$ cat config.mk
export PLATFORM = ihp-sg13g2
export DESIGN_NAME = fetch_memory_port
export DESIGN_NICKNAME = d
export VERILOG_FILES = /design/src/rtl/fetch_memory_port_pkg.sv /design/src/rtl/fetch_memory_port.sv
export SDC_FILE = /design/constraint.sdc
export NUM_CORES = 1
export LEC_CHECK = 0
export BUFFER_PORTS_ARGS = -buffer_cell sg13g2_buf_2
export CELL_PAD_IN_SITES_DETAIL_PLACEMENT = 0
export CELL_PAD_IN_SITES_GLOBAL_PLACEMENT = 1
export CORE_ASPECT_RATIO = 0.8
export CORE_MARGIN = 20
export CORE_UTILIZATION = 28
export CTS_CLUSTER_SIZE = 7
export DETAILED_ROUTE_END_ITERATION = 8
export GPL_TIMING_DRIVEN = 0
export PLACE_DENSITY_LB_ADDON = 0.3
export SYNTH_ARGS = -nofsm -noshare
export SYNTH_HDL_FRONTEND = slang
export SYNTH_SLANG_ARGS = --single-unit
$ cat constraint.sdc
create_clock -name clock -period 1.74 [get_ports clock]
set_clock_uncertainty 0.05 [all_clocks]
set_input_delay 0.087 -clock clock [delete_from_list [all_inputs] [get_ports clock]]
set_output_delay 0.087 -clock clock [all_outputs]
set_load 0.01 [all_outputs]
$ cat src/rtl/fetch_memory_port_pkg.sv
// rtl/fetch_memory_port_pkg.sv - shared register type, Nop encoding and fetch bridge state type
package fetch_memory_port_pkg;

  typedef logic [31:0] regval_t;

  // Canonical no-op (addi x0, x0, 0) returned whenever no instruction word is valid.
  localparam regval_t Nop = 32'h0000_0013;

  typedef enum logic [1:0] {
    Idle,
    Request,
    Wait,
    Discard
  } state_t;

endpackage

$ cat src/rtl/fetch_memory_port.sv
// rtl/fetch_memory_port.sv - single-outstanding instruction bus read bridge for the fetch stage
module fetch_memory_port
  import fetch_memory_port_pkg::*;
#(
  parameter int ADDR_WIDTH = 32
) (
  input  logic                  clock,
  input  logic                  reset_n,
  input  logic                  address_enable,
  input  regval_t               address,
  input  logic                  flush,
  output regval_t               data,
  output logic                  data_valid,
  output logic                  has_flushed,
  output logic                  mem_read,
  output logic [ADDR_WIDTH-1:0] mem_address,
  input  logic                  mem_waitrequest,
  input  regval_t               mem_readdata,
  input  logic                  mem_readdatavalid
);

  state_t      state_q, state_d;
  logic        stale_q, stale_d;
  logic [31:2] req_address_q, req_address_d;
  logic        buf_valid_q, buf_valid_d;
  logic [31:2] buf_address_q, buf_address_d;
  regval_t     buf_data_q, buf_data_d;

  logic buf_hit;
  logic req_match;

  // Byte offset within the word never participates in any compare or bus address.
  logic unused_addr_bits;
  assign unused_addr_bits = ^address[1:0];

  assign buf_hit   = buf_valid_q && address_enable && !flush
                     && (address[31:2] == buf_address_q);
  assign req_match = address_enable && !flush && (address[31:2] == req_address_q);

  always_comb begin
    state_d       = state_q;
    stale_d       = stale_q;
    req_address_d = req_address_q;
    buf_valid_d   = buf_valid_q;
    buf_address_d = buf_address_q;
    buf_data_d    = buf_data_q;
    mem_read      = 1'b0;
    data_valid    = 1'b0;
    data          = Nop;

    // One-shot buffer: consumed the cycle it is delivered.
    if (buf_hit) begin
      data_valid  = 1'b1;
      data        = buf_data_q;
      buf_valid_d = 1'b0;
    end

    unique case (state_q)
      Idle: begin
        if (address_enable && !flush && !buf_hit) begin
          req_address_d = address[31:2];
          state_d       = Request;
        end
      end
      Request: begin
        mem_read = 1'b1;
        if (flush) begin
          stale_d = 1'b1;
        end
        if (!mem_waitrequest) begin
          state_d = (stale_q || flush) ? Discard : Wait;
        end
      end
      Wait: begin
        if (mem_readdatavalid) begin
          state_d = Idle;
          if (!flush) begin
            if (req_match) begin
              data_valid = 1'b1;
              data       = mem_readdata;
            end else begin
              buf_valid_d   = 1'b1;
              buf_address_d = req_address_q;
              buf_data_d    = mem_readdata;
            end
          end
        end else if (flush) begin
          state_d = Discard;
        end
      end
      Discard: begin
        if (mem_readdatavalid) begin
          stale_d = 1'b0;
          state_d = Idle;
        end
      end
      default: state_d = Idle;
    endcase

    if (flush) begin
      buf_valid_d = 1'b0;
    end
  end

  assign mem_address = (state_q == Request) ? ADDR_WIDTH'({req_address_q, 2'b00})
                                            : '0;
  assign has_flushed = !flush && !stale_q && (state_q != Discard);

  always_ff @(posedge clock or negedge reset_n) begin
    if (!reset_n) begin
      state_q       <= Idle;
      stale_q       <= 1'b0;
      req_address_q <= '0;
      buf_valid_q   <= 1'b0;
      buf_address_q <= '0;
      buf_data_q    <= Nop;
    end else begin
      state_q       <= state_d;
      stale_q       <= stale_d;
      req_address_q <= req_address_d;
      buf_valid_q   <= buf_valid_d;
      buf_address_q <= buf_address_d;
      buf_data_q    <= buf_data_d;
    end
  end

endmodule

==> results of run 1 <==
==> what timing repair did <==
item / CTS / global route
endpoints found under the setup margin: 105 / 114
endpoints found under the hold margin: 66 / 0
resized for setup: 70 / 45
setup buffers: 16 / 75
hold buffers: 66 / 0
pin swaps: 20 / 20
==> cells in the final DEF (no fill, tap or decap) <==
| master | n |
|---|---|
| xnor2_1 | 15 |
| a21oi_1 | 3 |
| nand4_1 | 10 |
| xor2_1 | 45 |
| buf_1 | 51 |
| nor2b_2 | 1 |
| buf_8 | 20 |
| buf_2 | 144 |
| nand3_1 | 2 |
| or4_1 | 1 |
| buf_4 | 6 |
| and2_1 | 33 |
| dfrbpq_2 | 18 |
| nand2_1 | 1 |
| nand2b_1 | 2 |
| nand3b_1 | 1 |
| a221oi_1 | 1 |
| nor4_2 | 8 |
| o21ai_1 | 9 |
| dfrbpq_1 | 78 |
| nor2_1 | 2 |
| mux2_1 | 124 |
| tielo | 2 |
| nor4_1 | 2 |
| nor3_2 | 2 |
| or2_1 | 1 |
| inv_1 | 7 |
| dlygate4sd3_1 | 66 |
| nor3_1 | 2 |
| buf_16 | 38 |
| and4_1 | 30 |
==> kinds of logic (layout without fill, tap and decap cells) <==
kind of cell    count (synthesis)  in the layout  synth area share [%]
buf+inv                        41            332                  6.09
other cells                     1              2                0.0749
flops                          96             96                  48.5
compound gates                 13             13                  1.27
xor+xnor                       60             60                  8.99
mux                           124            124                  23.2
simple gates                   98             98                  11.8
==> worst min path at each step <==
| stage | from | endpoint | slack (ps) | cells after the start |
|---|---|---|---|---|
| global placement | mem_waitrequest | state_q[1] | 190 | 2 |
| global route | flush | state_q[0] | 10 | 4 |
| floorplan | mem_waitrequest | state_q[1] | 120 | 1 |
| CTS | flush | state_q[0] | 1 | 4 |
| finish | flush | state_q[0] | 30 | 4 |
| detailed placement | flush | buf_valid_q | 210 | 2 |
==> state kept, by name, indices dropped and copies added (netlist names) <==
register	cells
buf_address_q	30
buf_data_q	32
buf_valid_q	1
req_address_q	30
stale_q	1
state_q	2
==> cell usage after synthesis, drive strengths merged, types with 2 or more instances <==
| cell | n | area share (%) |
|---|---|---|
| xor2 | 45 | 6.7 |
| buf | 34 | 5.7 |
| nor4 | 10 | 1.6 |
| a21oi | 3 | 0.28 |
| mux2 | 124 | 23 |
| and2 | 33 | 3.1 |
| dfrbpq | 96 | 49 |
| nor3 | 4 | 0.45 |
| xnor2 | 15 | 2.2 |
| nand2b | 2 | 0.19 |
| and4 | 30 | 4.5 |
| o21ai | 9 | 0.84 |
| nand4 | 10 | 1.1 |
| inv | 7 | 0.39 |
| nor2 | 2 | 0.15 |
| nand3 | 2 | 0.19 |
==> metal layers <==
metal / vias to the layer above / routed length (um) / GRT usage, %
Metal5: - / 0 / 0
Metal4: 0 / 351 / 0.0173
Metal3: 49 / 12100 / 11.4
Metal2: 1957 / 12800 / 14.9
Metal1: 2209 / - / -
==> worst register-to-register path: stages (launching register included) <==
cell,delay (ps)
dfrbpq_1,210
xor2_1,120
nor4_1,240
nand4_1,200
buf_2,130
o21ai_1,140
buf_8,140
buf_8,90
buf_16,70
buf_16,70
mux2_1,160
==> stage by stage <==
step / std cells / setup TNS (ps)
finish: 725 / -3820
global route: 725 / -10260
CTS: 704 / -4480
detailed placement: 605 / -25220
global placement: 565 / -1450
floorplan: 434 / 0
==> layout make-up <==
cell class,count,share of cell area [%]
flip-flops and latches,96,33.2
multi-input cells,295,31.1
repair buffers,274,24.8
plain buffers,34,5.27
clock buffers,17,5.25
inverters,7,0.267
tie cells,2,0.102
==> where the power goes <==
group / internal, uW / total (uW) / switching, uW
clock: 1380 / 2080 / 700
combinational: 1470 / 2460 / 990
sequential: 4420 / 4870 / 446
total: 7270 / 9400 / 2140
==> impl_metrics.toml, run 1 <==
[route]
first_pass_iters = 4
dr.first_iter.drc_count = 147
postRouteWirelength_mm = 25.2
avgRoutedWirePerCell_um = 34.8
drc = 0
vias = 4215
ant_nets = 0
viasPerCell = 5.81

[cells_and_area]
drive_above_1_share_pct = 32.7
fillerInstances = 1998
multi_input_area_um2 = 4440
utilization_pct = 42.3
area_delta_synth_final_pct = 47.2
design_area_um2 = 14300
fin_nets = 797
antenna_cells = 0
seq_area_um2 = 4740

[global_route]
grt_max_degree = 17
grt_pass1_wl_mm = 36.3
grt_pass1_vias = 4796
overflow = 0
antenna_found_initial = 0
grt_usage_pct = 6.49

[clocking]
h-tree-depth = 4
clk_pin_slew_ps = 30
root_buffer = "buf_8"
cts_tree = "built"
cts.sinks = 96
clock_latency_ps = 300
clock_path_buffers = 2
numCtsBuffers = 17

[die]
die_y_um = 206
start_util_pct = 28.8
rows = 43
die_width_um = 248
design.die.area_um2 = 51200
nWellTaps = 0
io_pins = 137
core_area_um2 = 33700

[placement]
pre_cts_ws_ps = -322
hpwl_mm = 19.4
post_dp_cell_area_um2 = 11200
gp_congestion = 0.545
io_buffers = 131

[sta]
fin_ws_ps = -151
fin_crit_sh_pct = 109
worst_pin_slew_ps = 263
layout_min_cycle_time_ps = 1890
slew-limit-headroom_pct = 89.5
clock.fmax_mhz = 529
drv_fanout = 1
holdWs_ps = 25.2
rsz0062_at_grt = "true"
finalSetupViolCount = 31
slew_viol_final = 0
hold_viol = 0

[pwr]
p_total_uw = 9400
p_leak_uw = 1.35
power_density_nw_per_um2 = 659
ir_worst_vdd_v = 0.00629

[setup_path]
startpoint = "req_address_q[27]"
reg2reg_from = "req_address_q[27]"
crit_path_max_fanout = 5
r2r-end = "buf_address_q[19]"
endpoint = "data[13]"
r2r_setup_slack_ps = 10
worstSetupStartpointType = "register"
ff2ff_path_depth = 10
cp.required_ps = 1600
slowest_stage = "nor4_1"
crit_cells = 9
cp.buffers_inverters = 4
critical_path.top_delay_family = "simple AND/OR/NAND/NOR gates"
critPathKind = "register to output port"
cp-end-kind = "output port"
crit_chain = "xor2_1 > nor4_1 > nand4_1 > nor3_2 > buf_8 > buf_16 > buf_1 > mux2_1 > buf_2"
slowest_delay_ps = 240
cp_data_arrival_time_ps = 1750

[run_status]
status = "finished with violations"
violations = "fanout limit, setup timing"

[logic_synthesis]
synth_cells = 433
syn_area_um2 = 9690
syn_avg_cell_area_um2 = 22.4
ys_seq_area_share_pct = 48.5
synth_cell_types = 29
ys_warn_count = 1
yosys_most_used_dff = "dfrbpq_1"
ys_seq_elements = 96

[hold_path]
hold_class = "input port to register"

[run]
maxCapViolCount = 0
Power figures use the tool's default switching activity.
==> run 2: changes to the inputs <==
--- a/config.mk
+++ b/config.mk
@@ -5,6 +5,7 @@
 export SDC_FILE = /design/constraint.sdc
 export NUM_CORES = 1
 export LEC_CHECK = 0
+export ABC_AREA = 1
 export BUFFER_PORTS_ARGS = -buffer_cell sg13g2_buf_2
 export CELL_PAD_IN_SITES_DETAIL_PLACEMENT = 0
 export CELL_PAD_IN_SITES_GLOBAL_PLACEMENT = 1
==> run 2 against run 1 <==
Against the previous run: the flow still finishes with violations (fanout limit, setup timing); die area is 19% higher; synthesized cell count is 97% higher; first-iteration DRC count increased by 37%; via count rose by 44%.
==> impl_metrics.toml, run 2 <==
[run_status]
status = "finished with violations"
violations = "fanout limit, setup timing"

[clocking]
cts_tree = "built"
clk_pin_slew_ps = 30
cts.sinks = 96
h-tree-depth = 4
numCtsBuffers = 17
clock_latency_ps = 300
clock_path_buffers = 2
root_buffer = "buf_8"

[die]
start_util_pct = 28.6
design.die.area_um2 = 61000
core_area_um2 = 41900
die_y_um = 225
nWellTaps = 0
io_pins = 137
die_width_um = 271
rows = 48

[sta]
rsz0062_at_grt = "true"
fin_ws_ps = -65.9
clock.fmax_mhz = 554
drv_fanout = 1
finalSetupViolCount = 31
worst_pin_slew_ps = 291
holdWs_ps = 24.5
fin_crit_sh_pct = 104
hold_viol = 0
slew_viol_final = 0
slew-limit-headroom_pct = 88.4
layout_min_cycle_time_ps = 1810

[placement]
hpwl_mm = 28.0
io_buffers = 132
pre_cts_ws_ps = -771
gp_congestion = 0.491

[cells_and_area]
largest_reg_flops = 32
fin_nets = 1217
top_register = "buf_data_q"
final_cell_mix = "nand2_1 (163), buf_2 (150), nor2_1 (95)"
area_delta_synth_final_pct = 35.1
antenna_cells = 0
final_common_cell = "nand2_1"
reg.largest.list = "buf_data_q: 32 flops, buf_address_q: 30 flops, req_address_q: 30 flops"
drive_above_1_share_pct = 39.6

[logic_synthesis]
synth_top_area_share_pct = 39.3
ys_seq_area_share_pct = 39.3
synth_top_area_cell = "dfrbpq_1"
ys_seq_elements = 96
ys_warn_count = 1
yosys_most_used_dff = "dfrbpq_1"
synth_cells = 854
syn_avg_cell_area_um2 = 14.0
ys_top_cells_by_count = "nand2_1 (171), nor2_1 (98), dfrbpq_1 (96)"
yosys-top-cells-area = "dfrbpq_1 (39%), nand2_1 (10%), nand2_2 (6.6%)"
synth_cell_types = 31
yosys.cell_count.top_type = "nand2_1"
syn_area_um2 = 12000

[route]
viasPerCell = 5.31
first_pass_iters = 4
ant_nets = 0
avgRoutedWirePerCell_um = 30.2
dr.first_iter.drc_count = 202
vias = 6076
postRouteWirelength_mm = 34.6
drc = 0

[setup_path]
cp.required_ps = 1600
r2r_setup_slack_ps = 120
startpoint = "req_address_q[28]"
crit_path_max_fanout = 8
critPathKind = "register to output port"
reg2reg_from = "req_address_q[17]"
cp_data_arrival_time_ps = 1670
cp-end-kind = "output port"
ff2ff_path_depth = 16
worstSetupStartpointType = "register"
r2r-end = "buf_address_q[15]"

[hold_path]
hold_class = "input port to register"
hold_depth = 4
worstHoldEndpoint = "buf_valid_q"
min_from = "flush"

[global_route]
grt_max_degree = 17
grt_pass1_vias = 6707
overflow = 0
antenna_found_initial = 0
grt_pass1_wl_mm = 50.4
grt_usage_pct = 7.49

[pwr]
p_total_uw = 9900
power_density_nw_per_um2 = 613
p_leak_uw = 1.71
ir_worst_vdd_v = 0.0174

[run]
maxCapViolCount = 0
run 2: cell types whose count changed in the layout (fill, tap and decap cells not counted), sizes merged, moves of 13 or more:
cell   previous run  this run
nand2             1       244
nor2              2       164
mux2            124         0
nand3             2        71
inv               7        74
nor2b             1        48
xor2             45        11
and4             30         0
and2             33         5
o21ai             9        37
a22oi             0        14
buf             259       272
run 2: worst max-delay path: stages (launching register included):
cell	delay (ps)
dfrbpq_1	240
inv_4	50
a22oi_1	120
nand2_1	90
nor2_2	60
nand3_1	80
nor2_2	120
nand3_1	140
buf_8	130
buf_16	80
buf_16	80
nor2_2	60
nor2_2	30
buf_2	80
run 2: worst max path at each step:
stage	endpoint	slack (ps)	cells after the start
2_1_floorplan	buf_address_q[10]	560	11
3_3_place_gp	req_address_q[3]	-10	1
3_5_place_dp	buf_address_q[13]	-770	14
4_1_cts	data[27]	-120	12
5_1_grt	data[8]	-230	11
6_report	data[9]	-70	13
run 2: repair_timing:
action	in CTS	in global routing
hold buffers	63	0
resized for setup	71	41
pin swaps	21	26
setup endpoints to repair	111	121
setup buffers	15	9
endpoints found under the hold margin	62	0
run 2: cell families (layout without fill, tap and decap cells):
logic type	after synthesis	in the layout	share of synthesized area (%)
xor gates and xnor gates	31	31	3.76
DFF	96	96	39.3
and+or+nand+nor	551	551	41.2
buffers and inverters	119	409	11.2
AOI/OAI and AO/OA	56	56	4.45
other	1	2	0.0606
run 2: area by class of cell:
class,instances,area (um2)
multi-input cells,638,5980
fillers,2764,25700
flip-flops and latches,96,4740
tie cells,2,14.5
repair buffers,274,3280
clock buffers,17,749
inverters,74,464
plain buffers,44,947
run 2: per-layer routing:
layer	GRT usage (%)	wire, um	up-vias
Metal4	0	209	2
Metal1	-	-	3313
Metal5	0	3	-
Metal3	14.0	17300	35
Metal2	16.1	17100	2726
run 2: metrics by stage:
| stage | instances | TNS (ps) | util, % | cell area (um2) |
|---|---|---|---|---|
| after detailed placement | 1042 | -40070 | 32.4 | 13600 |
| after CTS | 1137 | -3910 | 38.0 | 15900 |
| after floorplan | 855 | 0 | - | 12000 |
| after global routing | 1145 | -6700 | 38.6 | 16200 |
| final | 1145 | -1560 | 38.6 | 16200 |
| after global placement | 987 | -174 | 31.4 | 13200 |
run 2: power by group:
group | total [uW] | internal, uW | switching [uW]
Combinational | 2810 | 1340 | 1470
Sequential | 5000 | 4410 | 589
Clock | 2090 | 1380 | 716
Total | 9900 | 7120 | 2780
==> run 3: changes to the inputs <==
==> constraint.sdc (replaced) <==
create_clock -name clock -period 1.9 [get_ports clock]
set_clock_uncertainty 0.05 [all_clocks]
set_input_delay 0.095 -clock clock [delete_from_list [all_inputs] [get_ports clock]]
set_output_delay 0.095 -clock clock [all_outputs]
set_load 0.01 [all_outputs]
==> run 3 against run 2 <==
Against the previous run: the flow finishes with violations (fanout limit); sequential share of layout area is 0.18 points higher; count of clock-buffer cells in the layout stayed put; first-iteration DRC count is 2.0% lower; critical path type is now input port to output port; largest power group unchanged; highest routed layer is now Metal4.
==> impl_metrics.toml, run 3 (same netlist as run 2, synthesis figures left out) <==
[run_status]
status = "finished with violations"
violations = "fanout limit"

[cells_and_area]
drive_above_1_share_pct = 37.1
largest_reg_flops = 32
stdcell_count = 1138
fillerInstances = 2771
top_register = "buf_data_q"
reg.largest.list = "buf_data_q: 32 flops, buf_address_q: 30 flops, req_address_q: 30 flops"
final_common_cell = "nand2_1"
final_cell_mix = "nand2_1 (166), buf_2 (147), nor2_1 (93), dfrbpq_1 (93), nand2_2 (78)"
area_delta_synth_final_pct = 33.5
design_area_um2 = 16000
fin_nets = 1210
antenna_cells = 0

[setup_path]
critPathKind = "input port to output port"
ff2ff_path_depth = 15
worstSetupStartpointType = "input port"
cp.required_ps = 1750
cp-end-kind = "output port"
cp_data_arrival_time_ps = 1750
crit_path_max_fanout = 8

[sta]
holdWs_ps = 29.2
clock.fmax_mhz = 529
slew-limit-headroom_pct = 88.5
rsz0062_at_grt = "true"
hold_viol = 0
drv_fanout = 1
worst_pin_slew_ps = 287
slew_viol_final = 0
layout_min_cycle_time_ps = 1890
finalSetupViolCount = 0
fin_crit_sh_pct = 99.5

[die]
die_y_um = 225
nWellTaps = 0
design.die.area_um2 = 61000
core_area_um2 = 41900
start_util_pct = 28.6
die_width_um = 271
rows = 48
io_pins = 137

[clocking]
cts_tree = "built"
clock_latency_ps = 300
h-tree-depth = 4
root_buffer = "buf_8"
clk_pin_slew_ps = 30
numCtsBuffers = 17
cts.sinks = 96
clock_path_buffers = 2

[global_route]
grt_pass1_vias = 6614
grt_usage_pct = 7.42
overflow = 0
grt_max_degree = 17
grt_pass1_wl_mm = 49.9
antenna_found_initial = 0

[placement]
gp_congestion = 0.491
io_buffers = 132
hpwl_mm = 28.0
post_dp_cell_area_um2 = 13600
dp_cells = 1042

[pwr]
ir_worst_vdd_v = 0.00795
p_leak_uw = 1.72
power_density_nw_per_um2 = 560

[hold_path]
hold_depth = 3
hold_class = "input port to register"

[run]
maxCapViolCount = 0

[route]
ant_nets = 0
postRouteWirelength_mm = 34.3
dr.first_iter.drc_count = 198
first_pass_iters = 4
viasPerCell = 5.29
drc = 0
vias = 6016
avgRoutedWirePerCell_um = 30.1
[run 3: cell count changes in the layout (fill, tap and decap cells not counted), moves of 3 or more]
cell,delta
nand2_2,-3
dfrbpq_2,-15
dfrbpq_1,+15
nand2_1,+3
buf_2,-3
buf_1,+7
buf_8,-12
buf_16,+3
[run 3: worst max-delay path, stage by stage]
cell and delay (ps):
dlygate4sd3_1 360, buf_2 100, xor2_1 140, buf_1 110
nor3_2 100, nand2b_2 60, nor3_2 130, buf_1 110
nand2_2 50, nor2_2 70, buf_8 100, buf_8 80
buf_16 70, nor2b_2 30, nor2_2 50, buf_2 100
[run 3: through the flow]
step	power [uW]	TNS [ps]	worst slack, ps	utilization, %
after floorplan	5970	0	713	-
after global placement	6870	0	140	31.4
after detailed placement	6950	-26880	-611	32.4
after CTS	9010	0	1.42	37.1
after global routing	9450	-5230	-152	38.1
final	8950	0	8.60	38.1
[run 3: where the power goes]
| group | switching (uW) | internal [uW] |
|---|---|---|
| registers | 550 | 4010 |
| clock network | 656 | 1260 |
| logic | 1310 | 1160 |
| total | 2520 | 6430 |
[run 3: what timing repair did]
action / in CTS / in global routing
hold buffers: 62 / 0
endpoints found under the setup margin: 93 / 83
pin swaps: 9 / 19
gates resized for setup: 40 / 30
setup buffers: 5 / 12
hold endpoints to repair: 62 / 0
[run 3: final cells by class]
| type | instances | area (um2) | area share [%] |
|---|---|---|---|
| Inverter | 74 | 463 | 2.90 |
| Clock buffer | 17 | 749 | 4.69 |
| Multi-Input combinational cell | 638 | 5970 | 37.4 |
| Sequential cell | 96 | 4710 | 29.5 |
| Buffer | 45 | 983 | 6.16 |
| Timing Repair Buffer | 266 | 3090 | 19.3 |
| Tie cell | 2 | 14.5 | 0.0909 |
[run 3: final timing paths]
check | startpoint | end | slack (ps)
setup / recovery | address[9] | data[19] | 9
hold / removal | address[12] | req_address_q[12] | 30
setup reg to reg | req_address_q[7] | buf_data_q[23] | 80
hold reg to reg | buf_data_q[31] | buf_data_q[31] | 230
max in group asynchronous | reset_n | req_address_q[13] | 680
min in group asynchronous | reset_n | req_address_q[29] | 190
[run 3: per-layer routing]
layer | wire [um] | global-route usage (%) | vias to the layer above
Metal2 | 16600 | 16.0 | 2661
Metal3 | 17300 | 13.8 | 55
Metal4 | 419 | 0 | 0
Metal5 | 0 | 0 | -
Metal1 | - | - | 3300
